==> src/rtl/atm_pkg.sv <==
// Shared types and constants for the ATM login/session controller.
// Latency: n/a (declarations only).
// Backpressure: n/a.
package atm_pkg;

    localparam int PASS_W = 4;
    localparam int ID_W   = 4;

    localparam logic ON  = 1'b1;
    localparam logic OFF = 1'b0;

    typedef enum logic [2:0] {
        ST_IDLE      = 3'd0,
        ST_WAIT_PASS = 3'd1,
        ST_SUBMIT    = 3'd2,
        ST_CHECK     = 3'd3,
        ST_SESSION   = 3'd4,
        ST_LOCKED    = 3'd5,
        ST_EJECT     = 3'd6
    } state_t;

endpackage

==> src/rtl/atm_down_counter.sv <==
// Loadable down-counter that saturates at zero and flags when it is there.
// Latency: load and decrement take effect on the next clock edge; zero is combinational from the count.
// Backpressure: none; load has priority over decrement every cycle.
module atm_down_counter #(
    parameter int WIDTH = 4
) (
    input  logic             clk,
    input  logic             rst_n,
    input  logic             load,
    input  logic [WIDTH-1:0] load_val,
    output logic             zero
);

    logic [WIDTH-1:0] count;

    // Load on request, otherwise count down and hold at zero.
    always_ff @(posedge clk or negedge rst_n) begin
        if (!rst_n) begin
            count <= '0;
        end else if (load) begin
            count <= load_val;
        end else if (count != '0) begin
            count <= count - 1'b1;
        end
    end

    assign zero = (count == '0);

endmodule

==> src/rtl/atm_session_controller.sv <==
// Card/password login sequencer in front of the password checker, with retry lockout and session idle timeout.
// Latency: PassValid -> SUBMIT +1, CHECK +2, verdict (AuthFail or SessionActive) visible at +3.
// Backpressure: none; strobes arriving outside the state that consumes them are dropped, never queued.
module atm_session_controller
    import atm_pkg::*;
#(
    parameter int MAX_TRIES   = 3,
    parameter int LOCK_CYCLES = 1000,
    parameter int IDLE_CYCLES = 5000
) (
    input  logic              Clock,
    input  logic              ResetN,
    input  logic              CardIn,
    input  logic [PASS_W-1:0] PassIn,
    input  logic              PassValid,
    input  logic              Logout,
    input  logic              ActivityIn,
    output logic [PASS_W-1:0] CheckPassword,
    output logic              CheckSubmit,
    input  logic              CheckAuthorized,
    input  logic [ID_W-1:0]   CheckID,
    output logic              SessionActive,
    output logic [ID_W-1:0]   SessionID,
    output logic              AuthFail,
    output logic              Locked,
    output logic              EjectCard,
    output logic              Busy
);

    localparam int TRY_W  = $clog2(MAX_TRIES + 1);
    localparam int IDLE_W = $clog2(IDLE_CYCLES + 1);
    localparam int LOCK_W = $clog2(LOCK_CYCLES + 1);

    localparam logic [TRY_W-1:0]  TRY_MAX   = TRY_W'(MAX_TRIES);
    localparam logic [IDLE_W-1:0] IDLE_LOAD = IDLE_W'(IDLE_CYCLES - 1);
    localparam logic [LOCK_W-1:0] LOCK_LOAD = LOCK_W'(LOCK_CYCLES - 1);

    state_t            state;
    state_t            next_state;
    logic              card_prev;
    logic              card_rise;
    logic [TRY_W-1:0]  tries;
    logic [TRY_W-1:0]  tries_nxt;
    logic [TRY_W-1:0]  tries_inc;
    logic              idle_load;
    logic              idle_zero;
    logic              lock_load;
    logic              lock_zero;
    logic              capture_pw;
    logic              capture_id;
    logic              auth_fail_nxt;
    logic [PASS_W-1:0] check_password;
    logic [ID_W-1:0]   session_id;
    logic              auth_fail_q;

    assign card_rise = CardIn & ~card_prev;
    assign tries_inc = (tries == TRY_MAX) ? TRY_MAX : tries + 1'b1;

    atm_down_counter #(.WIDTH(IDLE_W)) u_idle_timer (
        .clk      (Clock),
        .rst_n    (ResetN),
        .load     (idle_load),
        .load_val (IDLE_LOAD),
        .zero     (idle_zero)
    );

    atm_down_counter #(.WIDTH(LOCK_W)) u_lock_timer (
        .clk      (Clock),
        .rst_n    (ResetN),
        .load     (lock_load),
        .load_val (LOCK_LOAD),
        .zero     (lock_zero)
    );

    // State register plus the card level history used for insert detection.
    always_ff @(posedge Clock or negedge ResetN) begin
        if (!ResetN) begin
            state     <= ST_IDLE;
            card_prev <= OFF;
        end else begin
            state     <= next_state;
            card_prev <= CardIn;
        end
    end

    // Next-state, timer loads and datapath capture enables; expiry only counts when no reload is pending.
    always_comb begin
        next_state    = state;
        tries_nxt     = tries;
        idle_load     = OFF;
        lock_load     = OFF;
        capture_pw    = OFF;
        capture_id    = OFF;
        auth_fail_nxt = OFF;
        case (state)
            ST_IDLE: begin
                if (card_rise) begin
                    next_state = ST_WAIT_PASS;
                    tries_nxt  = '0;
                    idle_load  = ON;
                end
            end
            ST_WAIT_PASS: begin
                if (!CardIn) begin
                    next_state = ST_IDLE;
                end else if (PassValid) begin
                    next_state = ST_SUBMIT;
                    capture_pw = ON;
                    idle_load  = ON;
                end else if (idle_zero) begin
                    next_state = ST_EJECT;
                end
            end
            ST_SUBMIT: begin
                next_state = ST_CHECK;
            end
            ST_CHECK: begin
                if (CheckAuthorized) begin
                    next_state = ST_SESSION;
                    capture_id = ON;
                    tries_nxt  = '0;
                    idle_load  = ON;
                end else begin
                    auth_fail_nxt = ON;
                    tries_nxt     = tries_inc;
                    if (tries_inc == TRY_MAX) begin
                        next_state = ST_LOCKED;
                        lock_load  = ON;
                    end else begin
                        next_state = ST_WAIT_PASS;
                        idle_load  = ON;
                    end
                end
            end
            ST_SESSION: begin
                if (!CardIn) begin
                    next_state = ST_IDLE;
                end else if (Logout) begin
                    next_state = ST_EJECT;
                end else if (ActivityIn) begin
                    idle_load = ON;
                end else if (idle_zero) begin
                    next_state = ST_EJECT;
                end
            end
            ST_LOCKED: begin
                if (lock_zero) begin
                    next_state = ST_EJECT;
                end
            end
            ST_EJECT: begin
                next_state = ST_IDLE;
            end
            default: begin
                next_state = ST_IDLE;
            end
        endcase
    end

    // Failed-attempt counter, password/ID capture and the registered reject pulse.
    always_ff @(posedge Clock or negedge ResetN) begin
        if (!ResetN) begin
            tries          <= '0;
            check_password <= '0;
            session_id     <= '0;
            auth_fail_q    <= OFF;
        end else begin
            tries       <= tries_nxt;
            auth_fail_q <= auth_fail_nxt;
            if (capture_pw) begin
                check_password <= PassIn;
            end
            if (capture_id) begin
                session_id <= CheckID;
            end
        end
    end

    assign CheckPassword = check_password;
    assign SessionID     = session_id;
    assign AuthFail      = auth_fail_q;
    assign CheckSubmit   = (state == ST_SUBMIT) || (state == ST_CHECK);
    assign Busy          = (state == ST_SUBMIT) || (state == ST_CHECK);
    assign SessionActive = (state == ST_SESSION);
    assign Locked        = (state == ST_LOCKED);
    assign EjectCard     = (state == ST_EJECT);

endmodule
==> config.mk <==
export PLATFORM = ihp-sg13g2
export DESIGN_NAME = atm_session_controller
export DESIGN_NICKNAME = d
export VERILOG_FILES = /design/src/rtl/atm_pkg.sv /design/src/rtl/atm_down_counter.sv /design/src/rtl/atm_session_controller.sv
export SDC_FILE = /design/constraint.sdc
export NUM_CORES = 1
export LEC_CHECK = 0
export BUFFER_PORTS_ARGS = -buffer_cell sg13g2_buf_2
export CAP_MARGIN = 20
export CORE_ASPECT_RATIO = 1.4
export CORE_MARGIN = 35
export CORE_UTILIZATION = 32
export CTS_CLUSTER_DIAMETER = 40
export DETAILED_ROUTE_END_ITERATION = 6
export HOLD_SLACK_MARGIN = 0.02
export PLACE_DENSITY = 0.47
export SYNTH_ARGS = -nofsm -noshare
export SYNTH_HDL_FRONTEND = slang
export SYNTH_HIERARCHICAL = 1
export SYNTH_SLANG_ARGS = --single-unit
==> constraint.sdc <==
create_clock -name Clock -period 2.9 [get_ports Clock]
set_clock_uncertainty 0.1 [all_clocks]
set_input_delay 0 -clock Clock [delete_from_list [all_inputs] [get_ports Clock]]
set_output_delay 0 -clock Clock [all_outputs]
set_load 0.02 [all_outputs]
Word-level counts from Yosys, hierarchy flattened
Cells that the tools add are included.
- equality and inequality tests: 11
- mux-type cells: 36
- bitwise gates (word level): 2
- add/subtract/negate cells: 3
- reduce and logical (&&, ||, !) cells: 11
- operators by type and width (operator ; count):
    $mux 3 ; 10
    $mux 13 ; 2
    $mux 10 ; 2
    $pmux 3 s6 ; 1
    $mux 1 ; 16
    $logic_not 13->1 ; 1
    $reduce_bool 13->1 ; 1
    $sub 13x1->13 const B ; 1
    $logic_not 10->1 ; 1
    $reduce_bool 10->1 ; 1
    $sub 10x1->10 const B ; 1
    $eq 3x3->1 const B ; 3
    $eq 3x2->1 const B ; 2
    $mux 2 ; 3
    $reduce_bool 2->1 ; 3
    $eq 2x2->1 const B ; 2
    $ne 4x4->1 const B ; 1
    $pmux 1 s4 ; 1
    $pmux 2 s2 ; 1
    $eq 3x1->1 const B ; 1
    $logic_not 3->1 ; 1
    $reduce_and 3->1 ; 1
    $add 2x1->2 const B ; 1
    $ne 2x1->1 const B ; 1
    other kinds (5) ; 5
- output and inout port bits: 14
- word-level logic and storage cells: 71
- input port bits: 15
- flip-flop bits (word level): 38

Logic depth before layout (Yosys ltp)
Gate-level depths: netlist of the first run.
- depth in word-level cells: 7
- depth in mapped cells: 8

By module
The synthesis of the first run kept the hierarchy.
- modules (own cells, without submodules) (module ; seq. area each (µm²) ; area each (µm²) ; cells each ; instances):
    atm_session_controller ; 734.8 ; 1386.2 ; 76 ; 1
    atm_down_counter (u_idle_timer) ; 636.9 ; 1299.1 ; 80 ; 1
    atm_down_counter (u_lock_timer) ; 489.9 ; 1025.0 ; 60 ; 1

Worst setup path after synthesis of the first run
OpenSTA, ideal clock, no wires.
- path kind: reg2reg
- start: register u_idle_timer.count[0]
- end: register state[1]
- period minus slack after synthesis: 1.349 ns
- path buffers: 1
- stages on the path, launching flop included: 8
- slack: 1.551 ns
- data arrival time: 1.132 ns
- path through: dfrbpq_1 -> nor4_2 -> nand4_1 -> buf_4 -> inv_1 -> o21ai_1 -> a221oi_1 -> a21o_1
- word-level cells in the longest chain between the ends: 6
- elaborated cells on any way between the ends: 8
- those cells by class: mux: 7; reduce/logical: 1
- RTL lines (what ; line ; source):
    start: declaration ; atm_down_counter.sv:14 ; logic [WIDTH-1:0] count;
    start signal: assignment ; atm_down_counter.sv:21 ; count <= load_val;
    start signal: assignment ; atm_down_counter.sv:23 ; count <= count - 1'b1;
    $logic_not 13->1 (*) ; atm_down_counter.sv:27 ; assign zero = (count == '0);
    via idle_zero ; atm_session_controller.sv:46 ; logic idle_zero;
    $mux 3 (*) ; -- ;
    $mux 3 (3 in a row) ; -- ;
    $pmux 3 s6 (*) ; -- ;
    end signal: assignment ; atm_session_controller.sv:81 ; state <= next_state;
    end: declaration ; atm_session_controller.sv:38 ; state_t state;
Mark *: on every way through the listed nets, which the timed path passes. The rest lies on a longest branch. The select of a mux whose other input is x is not followed.
A chain may end at the register's enable or synchronous reset.

Worst setup path in the final report of the first run
- start: register state[1]
- end: register u_idle_timer.count[8]
- word-level cells in the longest chain between the ends: 3
- elaborated cells on any way between the ends: 7
- those cells by class: eq/ne: 3; mux: 2; reduce/logical: 2
- RTL lines (what ; line ; source):
    $eq 3x3->1 (tied with other cells) ; atm_session_controller.sv:95 ; case (state)
    $pmux 1 s4 (*) ; atm_session_controller.sv:95 ;
    via idle_load ; atm_session_controller.sv:45 ; logic idle_load;
    $mux 13 / $reduce_bool 2->1 (equally long branches) ; -- ;
Mark *: on every way through the listed nets, which the timed path passes. The rest lies on a longest branch.

==> impl_results.md, run 1 <==
* Pwr/cell area at 441 nW/um^2
* H-tree levels at 3
* Initial Utilization at 33.8%
* YS warnings at 5
* Die footprint at 31800 um^2
* Metal4 Wirelength at 81 um
* CTS tree: built
* First-pass GRT wire length at approximately 11000 um
* DRT Wirelength at 7020 um
* WL Metal3 at ~3000 um
* Minimum clock period at 1.71 ns
* Drt first pass iters at 4
* Maximum vdd drop at 4.83 mV
* Worst r2r path cells at 7
* Commonest non-fill, non-tap cell in the layout: dfrbpq_1
* Post-CTS Setup Inserts at 0
* Leakage power at about 420 nW
* WL Metal2 at between 3000 and 4000 um
* Max-slew violation count at 0
* Insertion delay to the later sink of the worst-skew pair at 0.23 ns
* Post-synthesis simple-gate area fraction at 23.1%
* Crit path max fanout at 8
* Syn Area/Cell at 17.2 um^2
* Clock Path Buffers at 2
* GRT Total Usage at 3.14%
* Final Util at 40.7%
* Final setup vio count at 0
* Area after DPL at 4110 um^2
* Slew Limit Headroom at 84.7%
* Antenna violations before repair at 0
* Max-cap violation count at 0
* I/O pin total at 29
* Period utilization at between 50% and 60%
* Floorplan row count at 32
* Mux share of post-synthesis cell area at under 10%
* Count of port buffers added during placement at 28
* Unrepaired setup endpoints after global routing: false
* Worst slew pin tran at 0.384 ns
* # Taps at 0
* Setup WS post-layout at approximately 1.2 ns
* Area share of the largest cell type after synthesis at 50.2%
* Antenna-violating nets left at 0
* HPWL Detailed at 5350 um
* HP Class: primary input to flip-flop
* WL per Instance at 23.9 um
* Commonest cells after routing, fill and taps aside: dfrbpq_1 (38), buf_2 (28), o21ai_1 (24)
* Top_reg_cell synth: dfrbpq_1
* Layout overhead on the synthesized area at 20.4%
* Die Span Y at 197 um
* Setup_tns at 0 ns
* Crit path kind: flip-flop to flip-flop
* Vias in the first global route at 1744
* Root buf cell: buf_4
* Filler instances at about 710
* Share of layout cells above drive strength 1 at 15.6%
* Worst-path clk slew at 0.05 ns
* Syn Std Cell Area at 3710 um^2
* DR iter-0 viols at 71
* Data required time of the worst path at 2.89 ns
* Largest net degree at the start of global routing at 9
* Avg Vias per Cell at 5.62
* Startpoint Class: flip-flop
* Synth top area cells: dfrbpq_1 (50%), mux2_1 (6.8%), o21ai_1 (5.9%)
* Post-synthesis cell type count at 37
* Synthesized instance count at 216
* Ant diodes at 0
* CTS buffer count at 9
* Final hold violation count at 0
* Hold depth at 4
* Max Freq at 0.583 GHz
* Total global routing overflow at 0
* Residual DRC at 0
* CP arrival at 1.71 ns
* Pre-CTS WS at 1.13 ns
* DR vias at 1653
* Compound-Gate Fraction of Synth Area at 11.8%
* Post-route cell area at 4470 um^2
* Seq/Total Area, Yosys at about half
* XOR/XNOR Fraction of Synth Area at 3.13%
* Flops & latches, synth at 38
* # nets final at 309
* Max-fanout violation count at 0
* Setup crit end kind: flip-flop
* Dominant cell type by area after synthesis: dfrbpq_1
* Chip Width at 161 um
* Largest family of logic cells by synthesized area: simple AND/OR/NAND/NOR gates
* GPL Wtd Cong at 0.473
* Clock Sinks at 38
* Core footprint at 11000 um^2
* DR top layer: Metal4
* Status: complete, no violations
## synth_stat cells (all sizes together), types with 2 or more instances
cell and count:
dfrbpq 38, o21ai 24, nand2 15, mux2 14
nor2b 13, inv 12, nor3 12, nor2 11
buf 9, a21oi 7, nand2b 7, nand4 7
a21o 6, a22oi 6, nand3 5, nor4 5
xnor2 5, and2 3, nand3b 3, or2 3
xor2 3, or3 2, or4 2
## power breakdown
part,internal [W],switching [W]
Combinational,0.000290,0.000291
Sequential,0.00103,0.000117
Clock,0.000116,0.000125
## worst max-delay path, stage by stage (launching register included)
cell,delay (ns)
dfrbpq_1,0.24
nor2_1,0.14
nand4_1,0.38
nand4_1,0.21
buf_1,0.20
buf_1,0.19
nand2_1,0.08
o21ai_1,0.04
## sequential cells by signal (all words and copies together) (netlist names)
register	cells
tries	2
u_idle_timer/count	13
SessionID	4
u_lock_timer/count	10
AuthFail	1
card_prev	1
state	3
CheckPassword	4
## routing by layer
| metal | track usage, % | vias to the layer above |
|---|---|---|
| Metal2 | 8.02 | 721 |
| Metal5 | 0 | - |
| Metal3 | 4.87 | 16 |
| Metal4 | 0 | 0 |
| Metal1 | - | 916 |
## final timing paths
path                                                   start                           endpoint  slack (ns)
worst max-delay path                    state[1]$_DFFE_PN0P_  u_idle_timer/count[8]$_DFFE_PN0P_        1.19
worst min-delay path                              ActivityIn               state[1]$_DFFE_PN0P_        0.11
worst max register to register          state[1]$_DFFE_PN0P_  u_idle_timer/count[8]$_DFFE_PN0P_        1.19
worst min register to register  CheckPassword[0]$_DFFE_PN0P_       CheckPassword[0]$_DFFE_PN0P_        0.22
max in group asynchronous                             ResetN           SessionID[1]$_DFFE_PN0P_        1.83
min in group asynchronous                             ResetN  u_idle_timer/count[9]$_DFFE_PN0P_        0.28
## layout make-up
| cell class | instances | area, um^2 | area share (%) |
|---|---|---|---|
| inverter | 12 | 65.3 | 1.46 |
| clock inverter | 2 | 10.9 | 0.244 |
| multi-input combinational | 155 | 1660 | 37.2 |
| tie | 23 | 167 | 3.74 |
| timing repair buffer | 55 | 568 | 12.7 |
| sequential | 38 | 1860 | 41.7 |
| clock buffer | 9 | 131 | 2.92 |
## timing repair
item | 4_1_cts | 5_1_grt
gates resized for setup | 0 | 0
hold endpoints to repair | 21 | 0
hold buffers | 13 | 0
## cell families (layout without fill, tap and decap cells)
kind of cell    after synthesis  count (layout)
simple gates                 89              89
compound gates               44              44
flops                        38              38
buf+inv                      21              78
mux                          14              14
xor+xnor                      8               8
other cells                   2              23
## per-stage QoR
stage,cells,hold slack [ns],total power (W)
2_1_floorplan,237,-0.0678,0.00156
5_1_grt,294,0.108,0.00209
3_5_place_dp,270,0.0587,0.00173
6_report,294,0.114,0.00197
3_3_place_gp,270,0.0645,0.00173
4_1_cts,294,0.109,0.00199
Power figures use the tool's default switching activity.
==> run 2: changes to the inputs <==
Settings changed: ABC_AREA set to 1.
Clock period 2.9 ns to 1.7 ns, I/O delays scaled along.
==> run 2 against run 1 <==
  * Sequential cell count is the same
  * Utilization shrank 0.12 points
  * Worst hold slack gained 0.020 ns
  * Sequential share of layout area shrank 1.6 points
  * Fmax grew 14%
  * Combinational power grew 74%
  * Critical path depth grew 5
  * Synthesized cell count grew 24%
  * First-iteration DRC count shrank 27%
  * Non-clock buffer count grew 5
  * Routed wire length grew 4.5%
  * Highest routed layer unchanged
==> impl_results.md, run 2 <==
* Status: complete, no violations
* Seq/Total Area, Yosys at around half
* Hold depth at 6
* Insertion delay to the later sink of the worst-skew pair at 0.23 ns
* Biggest regs: u_idle_timer/count: 13 flops, u_lock_timer/count: 10 flops
* Crit path max fanout at 4
* Vias in the first global route at 1763
* Residual DRC at 0
* Syn Std Cell Area at 3800 um^2
* Antenna-violating nets left at 0
* CTS tree: built
* Max-slew violation count at 0
* Avg Vias per Cell at 5.05
* Count of port buffers added during placement at 28
* YS warnings at 5
* R2r endpoint: state[0]$_DFFE_PN0P_
* R2r startpoint: u_idle_timer/count[0]$_DFFE_PN0P_
* Final hold violation count at 0
* Area share of the largest cell type after synthesis at between 40% and 50%
* Metal4 Wirelength at 42 um
* FF+latch area at 1860 um^2
* GRT Total Usage at 3.21%
* Top_reg_cell synth: dfrbpq_1
* # hold bufs at CTS at 13
* Total global routing overflow at 0
* Post-route cell area at 4640 um^2
* Metal3 usage at 4.29%
* WL per Instance at 20.9 um
* Top-count cell post-synth: nand2_1
* Syn Area/Cell at 14.2 um^2
* Commonest cells after routing, fill and taps aside: nand2_1 (76), dfrbpq_1 (38), inv_1 (34)
* Worst r2r path cells at 12
* Pwr/cell area at 728 nW/um^2
* Clock Power Share at 12.1%
* Data required time of the worst path at 1.72 ns
* DR vias at 1771
* Synthesized instance count at 267
* Comb pwr share at between 30% and 40%
* Max reg flops at 13
* Non-Filler Instances at between 300 and 400
* GR peak layer: Metal2
* Metal2 usage at 9.09%
* Clock Path Buffers at 2
* Antenna violations before repair at 0
* Filler instances at 753
* Worst-path clk slew at 0.04 ns
* Switching Fraction at 28.3%
* Slew Limit Headroom at between 80 and 90%
* I/O pin total at 29
* Worst slew pin tran at 0.284 ns
* Setup crit end kind: flip-flop
* Die Span Y at 199 um
* Critical path origin: u_idle_timer/count[0]$_DFFE_PN0P_
* Die footprint at 32300 um^2
* HPWL Detailed at between 5000 and 6000 um
* Largest net degree at the start of global routing at 9
* Psw at about 0.00096 W
* Final setup vio count at 0
* Floorplan row count at 33
* Dominant cell type by area after synthesis: dfrbpq_1
* Crit path kind: flip-flop to flip-flop
* H-tree levels at 3
* First-pass GRT wire length at 11400 um
* DRT Wirelength at between 7000 and 8000 um
* Max-cap violation count at 0
* CP arrival at 1.53 ns
* Commonest non-fill, non-tap cell in the layout: nand2_1
* Largest Register: u_idle_timer/count
* Hold path endpoint: state[1]$_DFFE_PN0P_
* Period utilization at about nine tenths
* Unrepaired setup endpoints after global routing: false
* Minimum clock period at 1.51 ns
* Metal4 Resource Use GR at 0%
* Final hold slack at 0.134 ns
* # Taps at 0
* Ant diodes at 0
* Flop pwr share at 58.0%
* Setup slack, reg-to-reg at around 0.19 ns
* Flops & latches, synth at 38
* Startpoint Class: flip-flop
* HP Class: primary input to flip-flop
* Placed cell count at between 300 and 400
* # nets final at between 300 and 400
* Synth top area cells: dfrbpq_1 (49%), nand2_1 (15%), a21oi_1 (4.8%)
* WL Metal3 at 2600 um
* Cell-internal power at 0.00242 W
* Share of layout cells above drive strength 1 at 16.2%
* DR iter-0 viols at 52
* Root buf cell: buf_4
* Max-fanout violation count at 0
* Max Freq at roughly 0.66 GHz
* Core footprint at 11400 um^2
* WL Metal2 at 4690 um
* Area of the multi-input gates at 1660 um^2
* CTS buffer count at 9
* Setup_tns at 0 ns
* Post-synthesis cell type count at 24
* Initial Utilization at between 30% and 40%
* Drt first pass iters at 4
* Leakage power at 438 nW
* Post-CTS sizing at 0
* Chip Width at 162 um
* Layout overhead on the synthesized area at 22.0%
* Maximum vdd drop at 4.34 mV
* HP Start: ActivityIn
* Post-synth top cells: nand2_1 (76), dfrbpq_1 (38), inv_1 (32), a21oi_1 (20), nor2_1 (15)
* GPL Wtd Cong at roughly 0.47
* Area after DPL at 4290 um^2
* Clock Sinks at 38
* Post-CTS Setup Inserts at 0
## run 2: changes by cell type after synthesis, moves of 6 or more
| cell | before | now |
|---|---|---|
| o21ai_1 | 24 | 14 |
| nand2_1 | 15 | 76 |
| nor3_1 | 11 | 5 |
| inv_1 | 12 | 32 |
| a21o_1 | 6 | 0 |
| a22oi_1 | 6 | 0 |
| nor2_2 | 0 | 7 |
| nand3_1 | 5 | 12 |
| a21oi_1 | 7 | 20 |
| mux2_1 | 14 | 8 |
## run 2: cell type report
class	instances	area share (%)
flip-flops and latches	38	40.1
multi-input cells	185	35.8
repair buffers	60	13.2
inverters	34	4.22
tie cells	23	3.60
clock buffers	9	2.81
clock inverters	2	0.235
## run 2: worst max-delay path by stage
stage                           endpoint  cells after the start
floorplan           state[1]$_DFFE_PN0P_                     12
global placement    state[0]$_DFFE_PN0P_                     12
detailed placement  state[0]$_DFFE_PN0P_                     12
CTS                 state[0]$_DFFE_PN0P_                     12
global route        state[1]$_DFFE_PN0P_                     11
finish              state[0]$_DFFE_PN0P_                     12
## run 2: logic make-up after synthesis
logic type | share of synthesized area [%]
other | 0.382
muxes | 3.82
buffers and inverters | 6.92
DFF | 49.0
xor gates and xnor gates | 0.763
and+or+nand+nor | 31.1
AOI/OAI and AO/OA | 8.11
## run 2: power groups by stage
stage	combinational (W)	sequential, W	clock [W]
3_3_place_gp	0.00101	0.00198	0
6_report	0.00101	0.00196	0.000408
5_1_grt	0.00115	0.00199	0.000467
3_5_place_dp	0.00101	0.00198	0
4_1_cts	0.00103	0.00196	0.000432
2_1_floorplan	0.000685	0.00198	0
## run 2: worst max-delay path, cell delays in order, from the launching register on
cell and delay (ns):
dfrbpq_1 0.22, nor2_2 0.09, nand4_1 0.16, nor3_2 0.11, nand3_1 0.16, nor3_2 0.13, nand3b_1 0.13, inv_1 0.08
inv_1 0.05, nand2_1 0.04, nand2_1 0.05, nand2_1 0.04, nand2_1 0.04
## run 2: per-layer routing
| metal | up-vias | share of wire [%] |
|---|---|---|
| Metal4 | 0 | 0.57 |
| Metal1 | 1022 | - |
| Metal2 | 739 | 64 |
| Metal3 | 10 | 35 |
| Metal5 | - | 0 |
## run 2: per-stage QoR
step           utilization (%)  setup slack (ns)  power [W]
2_1_floorplan                -             0.222    0.00267
3_3_place_gp              37.5             0.182    0.00299
3_5_place_dp              37.5             0.155    0.00299
4_1_cts                   40.6             0.145    0.00343
5_1_grt                   40.6            0.0106    0.00361
6_report                  40.6             0.192    0.00338
==> run 3: changes to the inputs <==
Settings changed: ABC_AREA 1 to not set.
==> run 3 against run 2 <==
  * Register-to-register slack improved by 0.095 ns
  * Critical path type unchanged
  * Cell count down 15%
  * Fmax rose by 6.7%
==> impl_results.md, run 3 (synthesis results as in run 1) <==
* Status: complete, no violations
* Crit path max fanout at 8
* # nets final at approximately 310
* HPWL Detailed at ~5600 um
* Avg Vias per Cell at 5.61
* Worst-path clk slew at 0.04 ns
* CTS tree: built
* CP max stage delay at 0.27 ns
* Root buf cell: buf_4
* Clock Path Buffers at 2
* Layout overhead on the synthesized area at 21.0%
* Antenna-violating nets left at 0
* Minimum clock period at 1.41 ns
* Startpoint Class: flip-flop
* Unrepaired setup endpoints after global routing: false
* Switching Fraction at 26.9%
* Commonest non-fill, non-tap cell in the layout: dfrbpq_1
* Post-CTS Setup Inserts at 0
* Antenna violations before repair at 0
* # Taps at 0
* Worst r2r path cells at 6
* Leakage power at 427 nW
* Initial Utilization at 33.8%
* Max reg flops at 13
* Drt first pass iters at 4
* Hold depth at 4
* Pwr/cell area at 749 nW/um^2
* CTS buffer count at 9
* Largest Register: u_idle_timer/count
* WL per Instance at 23.8 um
* Die footprint at 31800 um^2
* R2r startpoint: state[1]$_DFFE_PN0P_
* Ant diodes at 0
* Crit path kind: flip-flop to flip-flop
* Cell-internal power at 0.00246 W
* Die Span Y at 197 um
* Data required time of the worst path at 1.70 ns
* HP Class: primary input to flip-flop
* R2r endpoint: u_idle_timer/count[8]$_DFFE_PN0P_
* DR vias at between 1500 and 2000
* Max-fanout violation count at 0
* HP Start: Logout
* Psw at 0.000904 W
* I/O pin total at 29
* Comb pwr share at 29.7%
* CP arrival at 1.41 ns
* Max-slew violation count at 0
* Setup WS post-layout at 0.287 ns
* Share of layout cells above drive strength 1 at 15.8%
* Insertion delay to the later sink of the worst-skew pair at 0.23 ns
* Largest net degree at the start of global routing at 9
* First-pass GRT wire length at between 10000 and 15000 um
* Maximum vdd drop at 5.11 mV
* Clock Power Share at approximately an eighth
* GPL Wtd Cong at 0.476
* Max Freq at 0.708 GHz
* Count of port buffers added during placement at 28
* Period utilization at 83.1%
* Crit-path leading delay family: simple AND/OR/NAND/NOR gates
* Biggest regs: u_idle_timer/count: 13 flops, u_lock_timer/count: 10 flops
* Post-CTS sizing at 0
* Final hold slack at 0.0628 ns
* Slew Limit Headroom at around nine tenths
* Residual DRC at 0
* Pre-CTS WS at around 0.3 ns
* Worst slew pin tran at 0.284 ns
* Clock Sinks at 38
* Max-cap violation count at 0
* Commonest cells after routing, fill and taps aside: dfrbpq_1 (38), buf_2 (29), o21ai_1 (24)
* Flop pwr share at 58.3%
* Vias in the first global route at 1758
* Total global routing overflow at 0
* Hold path endpoint: state[1]$_DFFE_PN0P_
* DRT Wirelength at between 7000 and 8000 um
* Most used cell along the critical path: o21ai_1
* Critical Path, Cell by Cell: nor2b_2 > and2_2 > o21ai_1 > nand4_1 > nand2b_1 > o21ai_1
* GRT Total Usage at between 3 and 4%
* Critical path's slowest cell: nand4_1
* Final setup vio count at 0
* Chip Width at 161 um
* DR iter-0 viols at 51
* Setup_tns at 0 ns
* CP Buf/Inv Count at 0
* Core footprint at 11000 um^2
* Floorplan row count at 32
* Setup slack, reg-to-reg at approximately 0.29 ns
* Final hold violation count at 0
* H-tree levels at 3
* Setup crit end kind: flip-flop
-- run 3: how the worst max path moves through the flow --
| stage | cells past startpoint | startpoint | endpoint | slack (ns) |
|---|---|---|---|---|
| floorplan | 7 | u_idle_timer/count[0]$_DFFE_PN0P_ | state[1]$_DFFE_PN0P_ | 0.35 |
| global placement | 6 | state[1]$_DFFE_PN0P_ | u_idle_timer/count[8]$_DFFE_PN0P_ | 0.33 |
| detailed placement | 7 | state[1]$_DFFE_PN0P_ | u_idle_timer/count[3]$_DFFE_PN0P_ | 0.29 |
| CTS | 7 | state[1]$_DFFE_PN0P_ | u_idle_timer/count[3]$_DFFE_PN0P_ | 0.27 |
| global route | 6 | state[1]$_DFFE_PN0P_ | u_idle_timer/count[5]$_DFFE_PN0P_ | 0.15 |
| finish | 6 | state[1]$_DFFE_PN0P_ | u_idle_timer/count[8]$_DFFE_PN0P_ | 0.29 |
-- run 3: timing repair --
| item | in CTS | in global routing |
|---|---|---|
| hold buffers | 12 | 0 |
| endpoints found under the setup margin | 0 | 0 |
| endpoints found under the hold margin | 19 | 0 |
-- run 3: power by group through the flow --
stage	sequential, W	clock (W)	combinational, W
global placement	0.00197	0	0.00100
floorplan	0.00198	0	0.000684
CTS	0.00196	0.000424	0.00102
finish	0.00196	0.000403	0.00100
detailed placement	0.00198	0	0.000996
global route	0.00200	0.000454	0.00111
-- run 3: tightest hold or removal path, cell delays in order --
cell and delay (ns):
buf_2 0.07, o21ai_1 0.12, o21ai_1 0.07, a21o_1 0.10
-- run 3: cell type report --
type	instances	area (um^2)
fill	689	6480
clock inverter	2	10.9
tie	23	167
clock buffer	9	131
multi-input combinational	155	1660
inverter	12	65.3
timing repair buffer	59	590
sequential	38	1860
-- run 3: stage by stage --
step	utilization [%]	power [W]	cell area, um^2	std cells
2_1_floorplan	-	0.00267	3860	237
3_3_place_gp	37.8	0.00297	4150	275
3_5_place_dp	37.8	0.00297	4150	275
4_1_cts	40.9	0.00341	4490	298
5_1_grt	40.9	0.00357	4490	298
6_report	40.9	0.00336	4490	298
-- run 3: routing by layer --
layer / GRT usage, % / vias to the layer above / routed length (um)
Metal1: - / 930 / -
Metal2: 8.34 / 731 / 4230
Metal3: 4.80 / 10 / 2810
Metal4: 0 / 0 / 63
Metal5: 0 / - / 0
